## config.mk

```make
export PLATFORM = asap7
export DESIGN_NAME = vend_ctrl_multi
export DESIGN_NICKNAME = d
export VERILOG_FILES = /design/src/rtl/vend_ctrl_multi.sv
export SDC_FILE = /design/constraint.sdc
export NUM_CORES = 1
export LEC_CHECK = 0
export BUFFER_PORTS_ARGS = -buffer_cell BUFx4_ASAP7_75t_R
export CORE_ASPECT_RATIO = 0.7
export CORE_MARGIN = 0.75
export CORE_UTILIZATION = 60
export CORNER = WC
export CTS_BUF_LIST = BUFx4_ASAP7_75t_R
export DETAILED_ROUTE_END_ITERATION = 6
export PLACE_DENSITY = 0.82
export RECOVER_POWER = 100
export SYNTH_ARGS = -nofsm -noshare
export SYNTH_HDL_FRONTEND = slang
export SYNTH_SLANG_ARGS = --single-unit
```

## constraint.sdc

```tcl
# times in ps, capacitances in fF
create_clock -name clk -period 810 [get_ports clk]
set_input_delay 162 -clock clk [delete_from_list [all_inputs] [get_ports clk]]
set_output_delay 162 -clock clk [all_outputs]
set_load 2 [all_outputs]
```

## src/rtl/vend_ctrl_multi.sv

```systemverilog
// vend_ctrl_multi -- multi-item vending controller.
//
// Takes coins from the acceptor front end and keeps a running credit, a
// per-item price table and per-item stock counters. A buy releases the
// item (one-cycle vend pulse) and then pays any remaining credit back
// coin-by-coin, largest denomination first, over a valid/ready handshake
// to the coin hopper. Cancel refunds the whole credit the same way.
//
// Ports:
//   clk, rst         clock (rising edge) and synchronous active-low reset
//   coin             00 none, 01/10/11 = COIN1/COIN2/COIN3, sampled each cycle
//   sel, buy         item index and purchase request
//   cancel           refund request
//   restock          reload every stock counter to STOCK_INIT (IDLE only)
//   change_ready     hopper has taken the current change coin
//   vend, vend_item  item-release pulse and the index it releases
//   deny             buy refused (not enough credit, sold out or bad index)
//   coin_reject      inserted coin returned without being credited
//   change_valid     a change coin is pending; change_coin is its code
//   credit           current credit
//   busy             vending or paying change
//   empty            bit i set when item i is sold out
//
// Optional build macro VEND_AUDIT_EN adds sales_total and vend_count,
// both 16-bit saturating counters cleared by reset.

module vend_ctrl_multi #(
  parameter int CREDIT_W   = 8,
  parameter int NUM_ITEMS  = 4,
  parameter int COIN1_VAL  = 5,
  parameter int COIN2_VAL  = 10,
  parameter int COIN3_VAL  = 25,
  parameter logic [NUM_ITEMS*CREDIT_W-1:0] PRICES = {8'd50, 8'd35, 8'd20, 8'd15},
  parameter int STOCK_W    = 4,
  parameter int STOCK_INIT = 2,
  localparam int SEL_W     = (NUM_ITEMS > 1) ? $clog2(NUM_ITEMS) : 1
) (
  input  logic                 clk,
  input  logic                 rst,
  input  logic [1:0]           coin,
  input  logic [SEL_W-1:0]     sel,
  input  logic                 buy,
  input  logic                 cancel,
  input  logic                 restock,
  input  logic                 change_ready,
  output logic                 vend,
  output logic [SEL_W-1:0]     vend_item,
  output logic                 deny,
  output logic                 coin_reject,
  output logic                 change_valid,
  output logic [1:0]           change_coin,
  output logic [CREDIT_W-1:0]  credit,
  output logic                 busy,
  output logic [NUM_ITEMS-1:0] empty
`ifdef VEND_AUDIT_EN
  ,
  output logic [15:0]          sales_total,
  output logic [15:0]          vend_count
`endif
);

  // Tables are padded to the full sel range; padded slots read as price 0 /
  // stock 0, so an out-of-range sel is always an illegal buy.
  localparam int NSLOT = 1 << SEL_W;
  localparam logic [CREDIT_W:0] CREDIT_MAX = {1'b0, {CREDIT_W{1'b1}}};

  typedef enum logic [1:0] {S_IDLE, S_COLLECT, S_VEND, S_CHANGE} state_t;

  function automatic logic [CREDIT_W:0] coin_value(input logic [1:0] code);
    case (code)
      2'b01:   coin_value = (CREDIT_W+1)'(COIN1_VAL);
      2'b10:   coin_value = (CREDIT_W+1)'(COIN2_VAL);
      2'b11:   coin_value = (CREDIT_W+1)'(COIN3_VAL);
      default: coin_value = '0;
    endcase
  endfunction

  function automatic logic [1:0] greedy_coin(input logic [CREDIT_W-1:0] c);
    if (c >= CREDIT_W'(COIN3_VAL))      greedy_coin = 2'b11;
    else if (c >= CREDIT_W'(COIN2_VAL)) greedy_coin = 2'b10;
    else                                greedy_coin = 2'b01;
  endfunction

  state_t               state, state_nxt;
  logic [CREDIT_W-1:0]  credit_nxt;
  logic                 vend_nxt, deny_nxt, reject_nxt;
  logic [SEL_W-1:0]     item_nxt;
  logic                 buy_take;
  logic                 restock_now;
  logic                 buy_legal;
  logic [CREDIT_W-1:0]  price_tbl  [NSLOT];
  logic [STOCK_W-1:0]   stock_view [NSLOT];
  logic [CREDIT_W-1:0]  price_sel;
  logic [CREDIT_W:0]    coin_sum;
  logic [CREDIT_W:0]    change_val;

  assign restock_now  = restock && (state == S_IDLE);
  assign price_sel    = price_tbl[sel];
  assign buy_legal    = buy && (credit >= price_sel) && (stock_view[sel] != '0);
  assign coin_sum     = {1'b0, credit} + coin_value(coin);
  assign change_valid = (state == S_CHANGE);
  assign change_coin  = change_valid ? greedy_coin(credit) : 2'b00;
  assign change_val   = coin_value(change_coin);
  assign busy         = (state == S_VEND) || (state == S_CHANGE);

  for (genvar g = 0; g < NSLOT; g++) begin : g_slot
    if (g < NUM_ITEMS) begin : g_item
      logic [STOCK_W-1:0] cnt;
      logic               take;
      assign take = buy_take && (sel == SEL_W'(g));
      // A buy in the restock cycle still consumes one unit of the fresh stock.
      always_ff @(posedge clk) begin
        if (!rst)             cnt <= STOCK_W'(STOCK_INIT);
        else if (restock_now) cnt <= take ? STOCK_W'(STOCK_INIT - 1) : STOCK_W'(STOCK_INIT);
        else if (take)        cnt <= cnt - STOCK_W'(1);
      end
      assign stock_view[g] = cnt;
      assign price_tbl[g]  = PRICES[g*CREDIT_W +: CREDIT_W];
      assign empty[g]      = (cnt == '0);
    end else begin : g_pad
      assign stock_view[g] = '0;
      assign price_tbl[g]  = '0;
    end
  end

  // Next-state: cancel beats buy beats coin while accepting money.
  always_comb begin
    state_nxt  = state;
    credit_nxt = credit;
    vend_nxt   = 1'b0;
    item_nxt   = vend_item;
    deny_nxt   = 1'b0;
    reject_nxt = 1'b0;
    buy_take   = 1'b0;
    case (state)
      S_IDLE, S_COLLECT: begin
        if (cancel) begin
          if (credit != '0) state_nxt = S_CHANGE;
          reject_nxt = (coin != 2'b00);
        end else if (buy_legal) begin
          buy_take   = 1'b1;
          state_nxt  = S_VEND;
          credit_nxt = credit - price_sel;
          vend_nxt   = 1'b1;
          item_nxt   = sel;
          reject_nxt = (coin != 2'b00);
        end else begin
          deny_nxt = buy;
          if (coin != 2'b00) begin
            if (coin_sum <= CREDIT_MAX) begin
              credit_nxt = coin_sum[CREDIT_W-1:0];
              state_nxt  = S_COLLECT;
            end else begin
              reject_nxt = 1'b1;
            end
          end
        end
      end
      S_VEND: begin
        reject_nxt = (coin != 2'b00);
        state_nxt  = (credit != '0) ? S_CHANGE : S_IDLE;
      end
      S_CHANGE: begin
        reject_nxt = (coin != 2'b00);
        if (change_ready) begin
          credit_nxt = credit - change_val[CREDIT_W-1:0];
          if (credit_nxt == '0) state_nxt = S_IDLE;
        end
      end
      default: state_nxt = S_IDLE;
    endcase
  end

  always_ff @(posedge clk) begin
    if (!rst) begin
      state       <= S_IDLE;
      credit      <= '0;
      vend        <= 1'b0;
      vend_item   <= '0;
      deny        <= 1'b0;
      coin_reject <= 1'b0;
    end else begin
      state       <= state_nxt;
      credit      <= credit_nxt;
      vend        <= vend_nxt;
      vend_item   <= item_nxt;
      deny        <= deny_nxt;
      coin_reject <= reject_nxt;
    end
  end

`ifdef VEND_AUDIT_EN
  // Booked at the buy edge, so the totals move together with the vend pulse.
  logic [16:0] sales_sum;
  assign sales_sum = {1'b0, sales_total} + 17'(price_sel);

  always_ff @(posedge clk) begin
    if (!rst) begin
      sales_total <= '0;
      vend_count  <= '0;
    end else if (buy_take) begin
      sales_total <= sales_sum[16] ? 16'hFFFF : sales_sum[15:0];
      if (vend_count != 16'hFFFF) vend_count <= vend_count + 16'd1;
    end
  end
`endif

endmodule

```

## asap7_excerpts/config.mk

```make
# Some lines of asap7/config.mk
# The design's config.mk overrides what is set with ?=.
export DONT_USE_CELLS          = *x1p*_ASAP7* *xp*_ASAP7*
export DONT_USE_CELLS          += SDF* ICG*
export IO_PLACER_H             ?= M4
export IO_PLACER_V             ?= M5
export MIN_ROUTING_LAYER       ?= M2
export MIN_CLK_ROUTING_LAYER   ?= M4
export MAX_ROUTING_LAYER       ?= M7
```

## asap7_excerpts/tech.lef

```lef
# Some lines of asap7/lef/asap7_tech_1x_201209.lef
LAYER M2
  TYPE ROUTING ;
  DIRECTION HORIZONTAL ;
  WIDTH 0.018 ;
  PITCH 0.045 0.036 ;
END M2
LAYER M3
  TYPE ROUTING ;
  DIRECTION VERTICAL ;
  PITCH 0.036 ;
  WIDTH 0.018 ;
END M3
LAYER M4
  TYPE ROUTING ;
  DIRECTION HORIZONTAL ;
  PITCH 0.048 ;
  WIDTH 0.024 ;
END M4
LAYER M5
  TYPE ROUTING ;
  DIRECTION VERTICAL ;
  PITCH 0.048 ;
  WIDTH 0.024 ;
END M5
LAYER M6
  TYPE ROUTING ;
  DIRECTION HORIZONTAL ;
  PITCH 0.064 ;
  WIDTH 0.032 ;
END M6
LAYER M7
  TYPE ROUTING ;
  DIRECTION VERTICAL ;
  PITCH 0.064 ;
  WIDTH 0.032 ;
  TYPE ROUTING ;
  DIRECTION VERTICAL ;
END M7
# Some lines of asap7/lef/asap7sc7p5t_28_R_1x_220121a.lef
SITE asap7sc7p5t
  CLASS CORE ;
  SIZE 0.054 BY 0.270 ;
END asap7sc7p5t
```

## asap7_excerpts/setRC.tcl

```tcl
# Some lines of asap7/setRC.tcl
# Resistance in kohm and capacitance in fF, per um of wire. Final timing uses extracted values instead.
set_layer_rc -layer M2 -resistance 4.62311E-02 -capacitance 1.84542E-01
set_layer_rc -layer M3 -resistance 3.63251E-02 -capacitance 1.53955E-01
set_layer_rc -layer M4 -resistance 2.03083E-02 -capacitance 1.89434E-01
set_layer_rc -layer M5 -resistance 1.93005E-02 -capacitance 1.71593E-01
set_layer_rc -layer M6 -resistance 1.18619E-02 -capacitance 1.76146E-01
set_layer_rc -layer M7 -resistance 1.25311E-02 -capacitance 1.47030E-01
set_wire_rc -signal -resistance 3.23151E-02 -capacitance 1.73323E-01
set_wire_rc -clock -resistance 5.13971E-02 -capacitance 1.44549E-01
```

## asap7_excerpts/cells.lib

```liberty
/* Excerpt of the cell library that the flow read, with its values unchanged. It holds, for a
   selection of cell families, the type with the most total area after synthesis of the first run.
   It also covers part of the worst setup path after synthesis of the first run. Some of that path's
   arcs have their delay table, with only the index points near the path's slews and loads. Of an
   arc's conditions, only those that set its delay on the path are kept. All files have the units
   and conditions of the first. Everything else is left out. */
/* asap7/lib/NLDM/asap7sc7p5t_AO_RVT_SS_nldm_211120.lib.gz */
library (asap7sc7p5t_AO_RVT_SS_nldm_211120) {
  delay_model : table_lookup;
  capacitive_load_unit (1,ff);
  leakage_power_unit : "1pW";
  time_unit : "1ps";
  voltage_unit : "1V";
  nom_temperature : 100;
  nom_voltage : 0.63;
  operating_conditions (PVT_0P63V_100C) {
    process : 1;
    temperature : 100;
    voltage : 0.63;
  }
  lu_table_template (delay_template_7x7_x1) {
    variable_1 : input_net_transition;
    variable_2 : total_output_net_capacitance;
  }
  cell (AO32x1_ASAP7_75t_R) {
    area : 0.11664;
    pin (Y) {
      direction : output;
      function : "(A1 * A2 * A3) + (B1 * B2)";
      timing () {
        related_pin : "B1";
        timing_sense : positive_unate;
        timing_type : combinational;
        when : "(A1 * A2 * !A3 * B2)";
        cell_fall (delay_template_7x7_x1) {
          index_1 ("10, 20");
          index_2 ("0.72, 1.44");
          values ( \
            "43.5939, 48.8593", \
            "46.2675, 51.5442" \
          );
        }
      }
    }
    pin (A1) {
      direction : input;
      capacitance : 0.466978;
    }
    pin (A2) {
      direction : input;
      capacitance : 0.382854;
    }
    pin (A3) {
      direction : input;
      capacitance : 0.431154;
    }
    pin (B1) {
      direction : input;
      capacitance : 0.415392;
    }
    pin (B2) {
      direction : input;
      capacitance : 0.373094;
    }
  }
}
/* asap7/lib/NLDM/asap7sc7p5t_OA_RVT_SS_nldm_211120.lib.gz */
library (asap7sc7p5t_OA_RVT_SS_nldm_211120) {
  lu_table_template (delay_template_7x7_x1) {
    variable_1 : input_net_transition;
    variable_2 : total_output_net_capacitance;
  }
  cell (OA211x2_ASAP7_75t_R) {
    area : 0.11664;
    pin (Y) {
      direction : output;
      function : "(A1 * B * C) + (A2 * B * C)";
      timing () {
        related_pin : "A1";
        timing_sense : positive_unate;
        timing_type : combinational;
        cell_fall (delay_template_7x7_x1) {
          index_1 ("10, 20, 40, 80");
          index_2 ("1.44, 2.88, 5.76");
          values ( \
            "49.9649, 56.0692, 65.7736", \
            "52.2261, 58.3237, 67.9616", \
            "56.8861, 62.9885, 72.6912", \
            "65.9658, 72.1268, 81.8807" \
          );
        }
      }
    }
    pin (A1) {
      direction : input;
      capacitance : 0.452518;
    }
    pin (A2) {
      direction : input;
      capacitance : 0.481403;
    }
    pin (B) {
      direction : input;
      capacitance : 0.364942;
    }
    pin (C) {
      direction : input;
      capacitance : 0.375156;
    }
  }
  cell (OA21x2_ASAP7_75t_R) {
    area : 0.10206;
    leakage_power () {
      value : 2495.68;
    }
    pin (Y) {
      direction : output;
      function : "(A1 * B) + (A2 * B)";
    }
    pin (A1) {
      direction : input;
      capacitance : 0.513005;
    }
    pin (A2) {
      direction : input;
      capacitance : 0.542924;
    }
    pin (B) {
      direction : input;
      capacitance : 0.531608;
    }
  }
}
/* asap7/lib/NLDM/asap7sc7p5t_SEQ_RVT_SS_nldm_220123.lib */
library (asap7sc7p5t_SEQ_RVT_SS_nldm_220123) {
  cell (DFFHQNx1_ASAP7_75t_R) {
    area : 0.2916;
    leakage_power () {
      value : 3148.24;
    }
    pin (QN) {
      direction : output;
      function : "IQN";
    }
    pin (CLK) {
      direction : input;
      capacitance : 0.446638;
    }
    pin (D) {
      direction : input;
      capacitance : 0.524726;
    }
    ff (IQN,IQNN) {
      clocked_on : "CLK";
      next_state : "!D";
    }
  }
}
/* asap7/lib/NLDM/asap7sc7p5t_SIMPLE_RVT_SS_nldm_211120.lib.gz */
library (asap7sc7p5t_SIMPLE_RVT_SS_nldm_211120) {
  lu_table_template (delay_template_7x7_x1) {
    variable_1 : input_net_transition;
    variable_2 : total_output_net_capacitance;
  }
  cell (AND2x2_ASAP7_75t_R) {
    area : 0.08748;
    leakage_power () {
      value : 2258.46;
    }
    pin (Y) {
      direction : output;
      function : "(A * B)";
    }
    pin (A) {
      direction : input;
      capacitance : 0.447496;
    }
    pin (B) {
      direction : input;
      capacitance : 0.490388;
    }
  }
  cell (FAx1_ASAP7_75t_R) {
    area : 0.20412;
    pin (CON) {
      direction : output;
      function : "(!A * !B) + (!A * !CI) + (!B * !CI)";
      timing () {
        related_pin : "CI";
        timing_sense : negative_unate;
        timing_type : combinational;
        when : "(A * !B)";
        cell_fall (delay_template_7x7_x1) {
          index_1 ("10, 20, 40");
          index_2 ("0.72, 1.44, 2.88");
          values ( \
            "21.6189, 28.1491, 41.0496", \
            "24.8813, 31.3667, 44.2687", \
            "31.6799, 38.2585, 50.8605" \
          );
        }
      }
    }
    pin (SN) {
      direction : output;
      function : "(A * B * !CI) + (A * !B * CI) + (!A * B * CI) + (!A * !B * !CI)";
    }
    pin (A) {
      direction : input;
      capacitance : 1.68142;
    }
    pin (B) {
      direction : input;
      capacitance : 1.83977;
    }
    pin (CI) {
      direction : input;
      capacitance : 1.3961;
    }
  }
  cell (OR2x2_ASAP7_75t_R) {
    area : 0.08748;
    pin (Y) {
      direction : output;
      function : "(A) + (B)";
      timing () {
        related_pin : "B";
        timing_sense : positive_unate;
        timing_type : combinational;
        cell_fall (delay_template_7x7_x1) {
          index_1 ("5, 10, 20, 40");
          index_2 ("1.44, 2.88");
          values ( \
            "34.7275, 39.9326", \
            "35.9717, 41.1937", \
            "38.7949, 44.0292", \
            "45.0362, 50.2291" \
          );
        }
      }
    }
    pin (A) {
      direction : input;
      capacitance : 0.473034;
    }
    pin (B) {
      direction : input;
      capacitance : 0.486821;
    }
  }
}
```

# Yosys cells after proc, flatten, opt, wreduce, memory -nomap -nowiden
# Index checks and enable logic that the tools add are counted.
# totals
wordCells,121
ff_bits,31
out_inout_bits,21
input_bits,10
# classes
n_addsub,7
muxes,46
bitwise,4
order_cmp,5
n_eq_ne,20
n_reduce_logical,29
# ops
operator,n
8-bit 2-to-1 mux,7
4-bit 2-to-1 mux,10
2-bit 2-to-1 mux,15
5-bit case mux with 3 select lines,2
8-bit binary-select mux with 2-bit select,1
2-bit == test (second input constant),8
4-bit logical NOT,4
8-bit case mux with 2 select lines,1
4-bit by 1-bit subtractor with 4-bit output (second input constant),4
8-bit subtractor,2
2-bit nonzero test,6
5-bit AND reduction,2
8-bit by 9-bit adder with 9-bit output,1
9-bit by 8-bit <= comparator with 1-bit output (second input constant),1
3-bit != test (second input constant),3
4-bit binary-select mux with 2-bit select,1
2-bit by 1-bit == test with 1-bit output (second input constant),4
8-bit by 4-bit greater-or-equal comparator with 1-bit output (second input constant),1
8-bit by 5-bit greater-or-equal comparator with 1-bit output (second input constant),1
8-bit greater-or-equal comparator,1
8-bit logical NOT,1
4-bit != test (second input constant),2
8-bit nonzero test,1
1-bit logical AND,7
other kinds (14),25

# Depth between registers and ports, before layout
# Gate-level depths: netlist of the first run.
# depth
ltp_word,13
mapped_depth,14
ltp_nobuf,12

# Worst setup path before layout of the first run
# Ideal clock, no wire load.
# synth_path
kind,register to register
startpoint,register credit[2]
endpoint,register state[1]
required_ps,801.8
setup_time_ps,8.2
period_less_slack_ps,738.3
t_arrival_ps,730.0
setup_slack_ps,71.7
path_stages_with_launch,15
n_path_buf,2
path_cell_list,DFFHQNx1 > BUFx3 > AO21x1 > AO221x1 > AND2x2 > NAND2x1 > FAx1 > MAJx2 > OR2x2 > AO32x1 > XOR2x2 > OR5x1 > OA211x2 > OA211x2 > BUFx3
# synth_between
elab_chain_cells,10
# synth_lines
element,line,source
start: declaration,52,"output logic [CREDIT_W-1:0] credit,"
start signal: assignment,184,credit <= credit_nxt;
8-bit by 4-bit greater-or-equal comparator with 1-bit output,80,else if (c >= CREDIT_W'(COIN2_VAL)) greedy_coin = 2'b10;
2-bit 2-to-1 mux,80,
2-bit 2-to-1 mux (*),79,if (c >= CREDIT_W'(COIN3_VAL)) greedy_coin = 2'b11;
2-bit 2-to-1 mux (*),102,assign change_coin = change_valid ? greedy_coin(credit) : 2'b00;
via change_coin[0],51,"output logic [1:0] change_coin,"
2-bit == test / 2-bit by 1-bit == test with 1-bit output (equally long branches),70,case (code)
5-bit case mux with 3 select lines (*),70,
8-bit subtractor (*),166,credit_nxt = credit - change_val[CREDIT_W-1:0];
8-bit logical NOT (*),167,if (credit_nxt == '0) state_nxt = S_IDLE;
2-bit by 1-bit != test with 1-bit output (no source line) (*),n/a,
5-bit AND reduction (no source line) (*),n/a,
end signal: assignment,183,state <= state_nxt;
end: declaration,84,"state_t state, state_nxt;"
# Mark *: on every way through the listed nets, which the timed path passes. The rest lies on a longest branch.
# A chain may end at the register's enable or synchronous reset.

# Worst setup path after layout of the first run
# layout_path
startpoint,register credit[3]
endpoint,register state[0]
# layout_between
elab_chain_cells,10
# layout_lines
element,line
8-bit by 4-bit greater-or-equal comparator with 1-bit output,80
2-bit 2-to-1 mux,80
2-bit 2-to-1 mux,79
2-bit 2-to-1 mux,102
2-bit == test / 2-bit by 1-bit == test with 1-bit output (equally long branches),70
5-bit case mux with 3 select lines,70
8-bit subtractor,166
8-bit logical NOT,167
2-bit by 1-bit != test with 1-bit output (no source line),n/a
5-bit AND reduction (no source line),n/a
# Parallel ways exist; a longest one is shown, timed or not.

# Cells and area after synthesis of the first run, for the excerpt's cell types
# synth_cells_by_type
cell,n,total_area_um2
DFFHQNx1,31,9.040
OA21x2,21,2.143
AND2x2,23,2.012
OA211x2,15,1.750
FAx1,4,0.816
OR2x2,7,0.612
AO32x1,5,0.583
other types (32),221,22.409
total,327,39.366

# Worst setup path after synthesis of the first run, arc by arc
# Ideal clock, no wire load.
# synth_launch
kind,register to register
launch_clock_arrival_ps,0.0
# synth_arcs
cell,pins,edge_in_out,input_slew_ps,fanout,load_fF,arc_delay_ps
DFFHQNx1,CLK to QN,rise to fall,0.0,2,2.27,82.9
BUFx3,A to Y,fall to fall,48.6,10,5.73,48.4
AO21x1,A2 to Y,fall to fall,27.1,4,3.14,48.5
AO221x1,B1 to Y,fall to fall,38.7,3,1.75,57.3
AND2x2,B to Y,fall to fall,29.9,5,4.51,46.4
NAND2x1,B to Y,fall to rise,31.1,1,1.39,25.9
FAx1,CI to CON,rise to fall,35.4,3,2.27,44.0
MAJx2,B to Y,fall to fall,68.0,1,0.49,57.5
OR2x2,B to Y,fall to fall,15.6,1,0.42,33.8
AO32x1,B1 to Y,fall to fall,13.4,1,0.85,45.4
XOR2x2,A to Y,fall to fall,20.3,2,0.96,42.2
OR5x1,C to Y,fall to fall,16.5,1,0.48,67.1
OA211x2,A2 to Y,fall to fall,23.8,2,1.30,53.0
OA211x2,A1 to Y,fall to fall,23.9,1,0.59,49.5
BUFx3,A to Y,fall to fall,20.1,1,0.52,28.0
# synth_capture
t_arrival_ps,730.0
required_ps,801.8
setup_slack_ps,71.7

==> results.txt, run 1 <==
- Cell area after synthesis: 39.4 um2
- The analysis attributes to net switching a power of 0.000101 W.
* Vias in the first global route: approximately 2700
- Total Neg Setup Slack: 0 ps
- Clock root buffer: BUFx4_ASAP7_75t_R
- CTS Buffer Depth: 2
- Among all flip-flop cells after synthesis, the most frequent one is DFFHQNx1_ASAP7_75t_R.
- Most common cell after layout, fill and taps aside: BUFx4_ASAP7_75t_R
- Clock tree synthesis inserted a total of 5 buffers.
- Setup fix buffers added after clock tree synthesis: 0
* Portion of the post-synthesis area used by sequential elements: 23.0%
* Area grow syn2layout: 8.93%
- TritonCTS clock tree: built
* Net switching fraction of the power: a little over two fifths
- Tcrit/Tclk final: 90.8%
- Register share of total power: 23.2%
* Maximum clock frequency: 1.36 GHz
- After layout, the minimum clock period comes to between 700 and 800 ps.
* Residual DRC: 0
- Proportion of layout cells with a drive suffix above 1: 38.1%
- Synthesis produced 327 cells.
- Number of failing setup endpoints in the final timing report: 0
- Required time worst endpoint: 888 ps
- Count of hold buffers inserted by post-cts repair: 0
- Die ar.: 92.5 um2
- For this block, the initial DRC count from the detailed router was 97.
- STA classifies the critical path startpoint as a flop.
- The clock drives 31 sinks.
- The design draws 0.000231 W.
* Total count of hold-check failures in the final report: 0
- In this run the worst hold path is classified as reg2reg.
* Number of different library cells in the post-synthesis netlist: 39
- In this run the tightest slew margin relative to its limit is 56.5%.
* Proportion of synthesized flip-flops having asynchronous set or reset: 0%
- Non-filler instance count after layout: 397
- 31 I/O pins were placed.
- Global-route wire length before repair: roughly 1300 um
- Number of H-tree levels: 2
* Count of antenna diodes in the layout: 0
- Run status: finished clean
- Horizontal die dimension: ~11 um
- Remaining number of nets flagged by the antenna check after routing: 0
- Top cells by area, synth: DFFHQNx1_ASAP7_75t_R (23%), OA21x2_ASAP7_75t_R (5.4%), AND2x2_ASAP7_75t_R (5.1%)
- The worst-case IR drop observed on VDD is 1.85 mV.
- In this run, synthesis produced a sequential element count of 31.
- The total overflow left after global routing is 0.
- Cell count after placement: 389
* Setup repair after global routing missed its margin: false
- Number of buffers inserted by port buffering: 30
- Averaged over all synthesized cells, the footprint is 0.120 um2.
- Number of instances resized during post-cts repair: 0
- For this run, the number of Yosys warnings is 1.
- Of all nets on the critical path, the largest fanout is 8.
- Later-pin clock latency in the skew report: 81 ps
* Max Cap Violations: 0
- Summed over all nets, the half-perimeter wirelength after detailed placement is 649 um.
* Crit path setup slack, layout: about 74 ps
* Number of vias after detailed routing: 3120
- The top cell type by area accounts for 23.0% of the synthesized area.
- Via-per-instance ratio: 7.86
- In this run, the combinational gates consume 66.9% of the power.
- STA classifies the critical path endpoint as a flop.
- GRT Resource Usage Total: 11.4%
- For the worst setup path, the data arrival time is between 800 and 900 ps.
- Wire length after detailed routing: 834 um
- Entering global routing, the biggest net connects 23 pins.
- Rows: 24
* Detail-routed net length per standard cell: 2.10 um
- Clk_skew: 5.51 ps
- The initial utilization of the core area, before any placement, comes to between 60% and 70%.
- Cell Int Power: 0.000130 W
- Worst-margin pin slew: 139 ps
- Pre-antenna DRT Iters: 4
* Register clock-pin slew on the reported worst setup and hold paths: 31 ps
- Counting every net in the synthesized netlist gives around 340.
* Height of the die: 8.28 um
- In this run the standard cell core region covers approximately 63 um2.
- The clock network burns 9.9% of the power.
- Leakage power summed over all cells: ~550 nW
- Power density cells: ~5400 mW/mm2
* Net count of the finished layout: between 300 and 400
* Max Transition Viols Final: 0
- The synthesized design spends more area on one cell type than any other, namely DFFHQNx1_ASAP7_75t_R.
- Kind of critical path: reg2reg
- For this run, the share of the core covered by cells in the final layout is 68.5%.
* Worst setup timing slack at the placement stage: 84.5 ps
- The top cell types in the final layout, fill and taps aside, are BUFx4_ASAP7_75t_R (34), INVx1_ASAP7_75t_R (32), DFFHQNx1_ASAP7_75t_R (31), AND2x2_ASAP7_75t_R (23), AO21x1_ASAP7_75t_R (23).
- Routability cong.: 0.601
==> metrics by stage <==
stage | cell area (um2) | hold slack (ps)
CTS | 43.1 | 75.2
finish | 42.9 | 74.7
global route | 42.9 | 79.8
detailed placement | 42.4 | 75.0
floorplan | 39.4 | 72.3
global placement | 42.4 | 74.4
==> power by group through the flow <==
stage / clock network [W] / registers, W / logic [W]
2_1_floorplan: 0 / 0.0000528 / 0.000136
3_3_place_gp: 0 / 0.0000546 / 0.000155
3_5_place_dp: 0 / 0.0000549 / 0.000155
4_1_cts: 0.0000230 / 0.0000534 / 0.000156
5_1_grt: 0.0000244 / 0.0000539 / 0.000161
6_report: 0.0000230 / 0.0000536 / 0.000155
==> synth_stat cells, types with 4 or more instances <==
library cell and number:
INVx1_ASAP7_75t_R 32, DFFHQNx1_ASAP7_75t_R 31, AND2x2_ASAP7_75t_R 23, AO21x1_ASAP7_75t_R 23, OA21x2_ASAP7_75t_R 21, NAND2x1_ASAP7_75t_R 20
BUFx2_ASAP7_75t_R 17, OA211x2_ASAP7_75t_R 15, OR3x1_ASAP7_75t_R 14, XNOR2x2_ASAP7_75t_R 12, AOI21x1_ASAP7_75t_R 11, AND3x1_ASAP7_75t_R 10
OAI21x1_ASAP7_75t_R 10, AND4x1_ASAP7_75t_R 8, NOR2x1_ASAP7_75t_R 8, AND5x1_ASAP7_75t_R 7, OR2x2_ASAP7_75t_R 7, OR4x1_ASAP7_75t_R 7
NAND3x1_ASAP7_75t_R 6, AO32x1_ASAP7_75t_R 5, BUFx3_ASAP7_75t_R 5, AOI211x1_ASAP7_75t_R 4, FAx1_ASAP7_75t_R 4
==> worst paths after layout <==
path                                               from                 endpoint  slack (ps)  depth (start not counted)
worst max register to register                credit[3]                 state[0]          74                         12
worst min register to register  g_slot[0].g_item.cnt[3]  g_slot[0].g_item.cnt[3]          75                          1
worst min-delay path            g_slot[0].g_item.cnt[3]  g_slot[0].g_item.cnt[3]          75                          1
worst max-delay path                          credit[3]                 state[0]          74                         12
==> flip-flops by register name (all words and copies together) (netlist names) <==
register / flops
g_slot.g_item.cnt: 16
coin_reject: 1
vend: 1
credit: 8
deny: 1
vend_item: 2
state: 2
==> critical path, stage by stage, from the launching register on <==
cell and delay, ps:
DFFHQNx1_ASAP7_75t_R 121, AO21x1_ASAP7_75t_R 65, AO221x1_ASAP7_75t_R 62, AND2x2_ASAP7_75t_R 46, NAND2x1_ASAP7_75t_R 25, FAx1_ASAP7_75t_R 49
MAJx2_ASAP7_75t_R 59, OR2x2_ASAP7_75t_R 34, AO32x1_ASAP7_75t_R 47, XOR2x2_ASAP7_75t_R 44, OR5x1_ASAP7_75t_R 70, OA211x2_ASAP7_75t_R 55
OA221x2_ASAP7_75t_R 56
==> layout make-up <==
type / count / area (um2)
Inverter: 32 / 1.40
Timing Repair Buffer: 39 / 3.69
Clock inverter: 3 / 0.190
Fill cell: 350 / 19.8
Multi-Input combinational cell: 239 / 26.7
Clock buffer: 5 / 0.510
Sequential cell: 31 / 9.04
Tap cell: 48 / 1.40
==> logic make-up after synthesis <==
family	Yosys count	synth area share [%]
XOR/XNOR	15	6.11
AO/OA/AOI/OAI	101	29.9
flip-flops	31	23.0
buffers and inverters	57	8.93
adder cells (fa/ha/maj)	5	2.41
AND/OR/NAND/NOR	118	29.7
==> metal layers <==
metal	wire [um]	GRT usage, %
M7	0	0
M6	0	0
M5	19	2.89
M4	120	2.87
M3	362	19.6
M2	331	30.2
Power figures use the tool's default switching activity.
==> run 2: changes to the inputs <==
CELL_PAD_IN_SITES_DETAIL_PLACEMENT = 2   (was default)
CELL_PAD_IN_SITES_GLOBAL_PLACEMENT = 2   (was default)
CORE_UTILIZATION = 39   (was 60)
PLACE_DENSITY = default   (was 0.82)
PLACE_DENSITY_LB_ADDON = 0.1   (was default)
==> results.txt, run 2 (synthesized netlist as in run 1, its figures left out) <==
* Cts bufs inserted: 5
* Max Cap Violations: 0
- Gr ovfl total: 0
- Wires add up to 1060 um.
- Count of cells along the worst hold path: 1
* Total count of hold-check failures in the final report: 0
* Run status: finished clean
- Setup repair after global routing missed its margin: false
- Max VDD drop: 1.13 mV
- Global routing consumed, over all layers together, 9.93% of the routing resources.
- Static timing analysis puts the maximum clock frequency at 1.40 GHz.
- The worst pin sits at a relative slew slack of 49.4%.
* Register with the most flip-flops: g_slot.g_item.cnt
- The tightest min-delay check is of the reg2reg type.
* Data arrival time of the critical path: 791 ps
- The first TritonRoute pass finished after 3 iterations.
* Most common cell after layout, fill and taps aside: BUFx4_ASAP7_75t_R
* Core area: 97.1 um2
- Horizontal die dimension: roughly 14 um
- The area growth from synthesis to layout is 10.2%.
* Net count of the finished layout: 365
- Estimated wirelength of the detail-placed design: ~840 um
- Registers with the highest flip-flop counts: g_slot.g_item.cnt (16), credit (8)
- The filler cells instantiated in the layout total 650.
* Count of antenna diodes in the layout: 0
- Proportion of layout cells with a drive suffix above 1: 38.5%
* Register clock-pin slew on the reported worst setup and hold paths: 31 ps
* Worst reg2reg setup slack: 96 ps
- Number of H-tree levels: 2
- Height of the die: 9.91 um
- Kind of capture point of the worst setup path: flop
* Slowest cell on the critical path: DFFHQNx1_ASAP7_75t_R
* Detail-routed net length per standard cell: 2.59 um
- At the pin with the least slew margin, the transition time is 162 ps.
- Pin placement for this block handled 31 I/O pins.
* Later-pin clock latency in the skew report: 80 ps
- Entering global routing, the biggest net connects 23 pins.
- Count of hold buffers inserted by post-cts repair: 0
* Kind of critical path: reg2reg
- At the end of routability-driven placement, the weighted congestion stood at 0.600.
- Crit path setup slack, layout: 96.0 ps
- Most used cells in the layout excluding fill and tap cells: BUFx4_ASAP7_75t_R (34), INVx1_ASAP7_75t_R (32), DFFHQNx1_ASAP7_75t_R (31), AND2x2_ASAP7_75t_R (23), AO21x1_ASAP7_75t_R (23)
* Largest fanout on the critical path: 6
- Reg2Reg Launch Point: credit[1]
- The die covers 134 um2.
- Endpoint of the worst hold path: g_slot[0].g_item.cnt[3]
- Adding up every negative setup slack in the final design gives 0 ps.
- Effective utilization at floorplan: 40.5%
- Once the clock tree was built, the setup fixing pass inserted 0 buffers.
- The count of final max-slew check failures is 0.
* Via-per-instance ratio: about 7.8
- Number of failing setup endpoints in the final timing report: 0
* CTS Buffer Depth: 2
- Summing all flip-flop and latch instances after layout gives 9.04 um2.
* Required time worst endpoint: 887 ps
- Remaining number of nets flagged by the antenna check after routing: 0
* Number of instances resized during post-cts repair: 0
- Violation count after the first detailed-route iteration: 77
* Clk_skew: 5.10 ps
* Slowest cell delay on critical path: about 90 ps
- Number of vias after detailed routing: 3219
* Rows: 30
* Combined area of the multi-input logic cells: roughly 27 um2
- Counting I/O delays and the setup requirement, the final critical path takes 714 ps.
* CP Cell Sequence: BUFx2 -> NAND3x1 -> AO221x1 -> AND2x2 -> NAND2x1 -> FAx1 -> MAJx2 -> OR2x2 -> AO32x1 -> XOR2x2 -> OR5x1 -> OA211x2 -> OA221x2
- Clock root buffer: BUFx4_ASAP7_75t_R
* Leakage power summed over all cells: around 550 nW
- The worst setup path is launched from a flop.
- TritonCTS built the clock tree.
- The number of global-route vias before repair is between 2000 and 3000.
* Reg-to-Reg End: state[0]
* Residual DRC: 0
* Global-route wire length before repair: 1630 um
- Critical hold path startpoint: g_slot[0].g_item.cnt[3]
- Worst setup timing slack at the placement stage: 101 ps
* Tcrit/Tclk final: 88.1%
- Path depth of the worst reg2reg path: 13
- The tree built by TritonCTS fans out to 31 sinks.
* Power density cells: 5450 mW/mm2
- Number of buffers inserted by port buffering: 30
- The register with the most flip-flops in the layout has 16 of them.
## run 2: cell type report
type,count,share of cell area (%)
clock buffer,5,1.18
timing repair buffer,42,9.01
sequential,31,20.8
inverter,32,3.23
multi-input combinational,239,61.4
tap,60,4.03
clock inverter,2,0.269
## run 2: power by group
group           total, W  switching (W)  internal (W)  leakage, nW
Clock          0.0000219      0.0000126    0.00000923         9.67
Sequential     0.0000515     0.00000499     0.0000465         83.9
Combinational   0.000163      0.0000879     0.0000748          460
## run 2: per-layer routing
metal | wire, um | share of wire (%) | global-route usage [%] | vias to the layer above
M5 | 18 | 1.7 | 1.95 | 0
M3 | 447 | 42 | 17.2 | 156
M2 | 519 | 49 | 26.6 | 1831
M7 | 0 | 0 | 0 | -
M4 | 77 | 7.2 | 2.69 | 25
M1 | - | - | - | 1207
M6 | 0 | 0 | 0 | 0
## run 2: metrics by stage
stage	area [um2]	total power, W	hold slack, ps	util, %	cells
after floorplan	39.4	0.000189	72.3	-	327
after global placement	42.9	0.000216	74.5	44.2	404
after detailed placement	42.9	0.000217	75.6	44.2	404
after CTS	43.6	0.000238	76.6	44.9	411
after global routing	43.4	0.000245	78.6	44.7	411
final	43.4	0.000237	75.5	44.7	411
## run 2: worst max-delay path: cells and delay by family (launching register included)
| kind | cells | cell delay (ps) |
|---|---|---|
| buffers and inverters | 1 | 51 |
| adder cells (fa/ha/maj) | 2 | 121 |
| flip-flops | 1 | 89 |
| AO/OA/AOI/OAI | 4 | 207 |
| AND/OR/NAND/NOR | 5 | 199 |
| XOR/XNOR | 1 | 44 |
## run 2: worst max path at each step
stage / from / end / slack [ps] / cells after the start
finish: credit[1] / state[0] / 96 / 13
global route: credit[1] / state[0] / 66 / 13
floorplan: credit[2] / state[1] / 72 / 14
global placement: sel[1] / credit[5] / 108 / 12
detailed placement: credit[1] / state[0] / 101 / 13
CTS: credit[1] / state[0] / 99 / 13
==> run 3: changes to the inputs <==
BUFFER_PORTS_ARGS = default   (was -buffer_cell BUFx4_ASAP7_75t_R)
CORE_UTILIZATION = 42   (was 39)
DONT_BUFFER_PORTS = 1   (was default)
PLACE_DENSITY = 0.87   (was default)
PLACE_DENSITY_LB_ADDON = default   (was 0.1)
==> results.txt, run 3 (synthesized netlist as in run 1, its figures left out) <==
* Startpoint types: flop
- STA classifies the critical path endpoint as a flop.
- The analysis attributes to cell leakage a power of 464 nW.
* M4 wire len: between 100 and 150 um
- In the global route stage, overall resource usage came out at 10.2%.
- The top cell types in the final layout, fill and taps aside, are INVx1_ASAP7_75t_R (32), DFFHQNx1_ASAP7_75t_R (31), AND2x2_ASAP7_75t_R (23), AO21x1_ASAP7_75t_R (23), OA21x2_ASAP7_75t_R (21).
* Detailed-routing wirelength on M2: 432 um
* Max Cap Violations: 0
- Number of vias after detailed routing: 3070
- Total count of hold-check failures in the final report: 0
* Total M3 wirelength after detailed routing: 425 um
* Residual DRC: 0
* Non-filler instance count after layout: 379
- Estimated wirelength of the detail-placed design: between 700 and 800 um
- The register with the most flip-flops in the layout has 16 of them.
* Number of buffers inserted by port buffering: 0
- Timing would allow up to around 1.3 GHz.
- Measured in cells, the most critical reg-to-reg path has a length of 12.
- Clock latency on the worst-skew pair, taken at its later pin, is around 79 ps.
- For flop-to-flop paths, the worst setup slack is 66 ps.
- The multi-input combinational cells in the finished layout cover a total of 26.7 um2.
- Number of failing setup endpoints in the final timing report: 0
* Clk_skew: 4.71 ps
- Total power: 0.000223 W
* Type of the most critical hold path: in2reg
- The largest registers in the layout are g_slot.g_item.cnt (16), credit (8).
* TritonCTS clock tree: built
- Fill cells in the final layout number 605.
- TritonCTS Sinks: 31
* Effective utilization at floorplan: a little over two fifths
- The number of antenna diodes in the final layout is 0.
- Routability cong.: around 0.59
* Register with the most flip-flops: g_slot.g_item.cnt
- Leaving out fill and tap cells, the most frequent cell in the layout is INVx1_ASAP7_75t_R.
- Shortest period the worst path allows: around 740 ps
* Data arrival time of the critical path: 819 ps
- Max-Slew Margin vs Limit: 54.9%
- Die ar.: 125 um2
- Post-CTS repair changed the size of 0 cells.
- Register clock-pin slew on the reported worst setup and hold paths: 33 ps
- The H-tree was split into 2 levels.
- Cell count after placement: between 300 and 400
* Horizontal die dimension: 13.1 um
- Footprint of the flip-flops and latches: 9.04 um2
- Max VDD drop: 1.19 mV
- Of the cells placed in the final design, the portion with a size suffix greater than 1 is approximately a third.
- Largest fanout on the critical path: 6
- Gr ovfl total: 0
- For the pin with the worst max-slew slack, the measured transition is 144 ps.
- Along the worst hold path, the cell count comes to 1.
- Max Transition Viols Final: 0
- The detailed router finished its first iteration with 55 violations.
* Power density cells: approximately 5500 mW/mm2
* Count of hold buffers inserted by post-cts repair: 0
- Required time worst endpoint: 885 ps
- Setup repair after global routing missed its margin: false
- The first detailed-routing pass ran for 4 iterations.
- The first global-routing pass estimated ~1500 um of wire.
- Entering global routing, the biggest net connects 23 pins.
- Detail-routed net length per standard cell: between 2 and 3 um
- Core area: 90.5 um2
- The number of global-route vias before repair was 2865.
- During I/O placement, the number of pins put on the boundary was 31.
- The clock passes through at most 2 buffers.
- Summed over all failing endpoints, the final setup total negative slack is 0 ps.
* Clock root buffer: BUFx4_ASAP7_75t_R
- Rows: 29
* Setup fix buffers added after clock tree synthesis: 0
* Remaining number of nets flagged by the antenna check after routing: 0
- For this block, the routed nets add up to 990 um of wire.
- Run status: finished clean
- Cts bufs inserted: 5
- Height of the die: between 9 and 10 um
* Kind of critical path: reg2reg
- Net count of the finished layout: around 330
* Via-per-instance ratio: 8.10
- Compared with the post-synthesis result, the final layout area differs by 2.33%.
- Tcrit/Tclk final: 91.8%
run 3: stage by stage:
step / instance area (um2) / hold slack [ps] / setup WS [ps] / utilization (%)
2_1_floorplan: 39.4 / 72.3 / 71.7 / -
3_3_place_gp: 39.7 / 74.0 / 87.9 / 43.9
3_5_place_dp: 39.7 / 75.7 / 75.3 / 43.9
4_1_cts: 40.4 / 70.2 / 70.3 / 44.7
5_1_grt: 40.3 / 65.6 / 45.1 / 44.5
6_report: 40.3 / 70.0 / 66.1 / 44.5
run 3: path summary, 6_finish.rpt:
path,startpoint,to
setup / recovery,credit[2],state[0]
hold / removal,rst,g_slot[2].g_item.cnt[1]
hold reg to reg,g_slot[3].g_item.cnt[3],g_slot[3].g_item.cnt[3]
setup reg to reg,credit[2],state[0]
run 3: area by class of cell:
type                    count  area share, %
repair buffers             11           1.99
multi-input cells         239           66.2
well taps                  58           4.20
clock inverters             3          0.471
flip-flops and latches     31           22.4
inverters                  32           3.47
clock buffers               5           1.27
run 3: critical path: stages, from the launching register on:
cell and delay (ps):
DFFHQNx1_ASAP7_75t_R 120, AO21x1_ASAP7_75t_R 64, AO221x1_ASAP7_75t_R 63, AND2x2_ASAP7_75t_R 51, NAND2x1_ASAP7_75t_R 29, FAx1_ASAP7_75t_R 48
MAJx2_ASAP7_75t_R 60, OR2x2_ASAP7_75t_R 35, AO32x1_ASAP7_75t_R 47, XOR2x2_ASAP7_75t_R 43, OR5x1_ASAP7_75t_R 68, OA211x2_ASAP7_75t_R 54
OA221x2_ASAP7_75t_R 56
run 3: per-layer routing:
metal / global-route usage [%] / part of all wire [%] / vias up
M1: - / - / 1144
M2: 26.2 / 44 / 1737
M3: 18.2 / 43 / 166
M4: 3.23 / 11 / 23
M5: 2.12 / 2.7 / 0
M6: 0 / 0 / 0
M7: 0 / 0 / -
run 3: power breakdown:
part            total, W  internal [W]  switching [W]
clock          0.0000228    0.00000963      0.0000132
combinational   0.000147     0.0000659      0.0000809
sequential     0.0000531     0.0000465     0.00000658
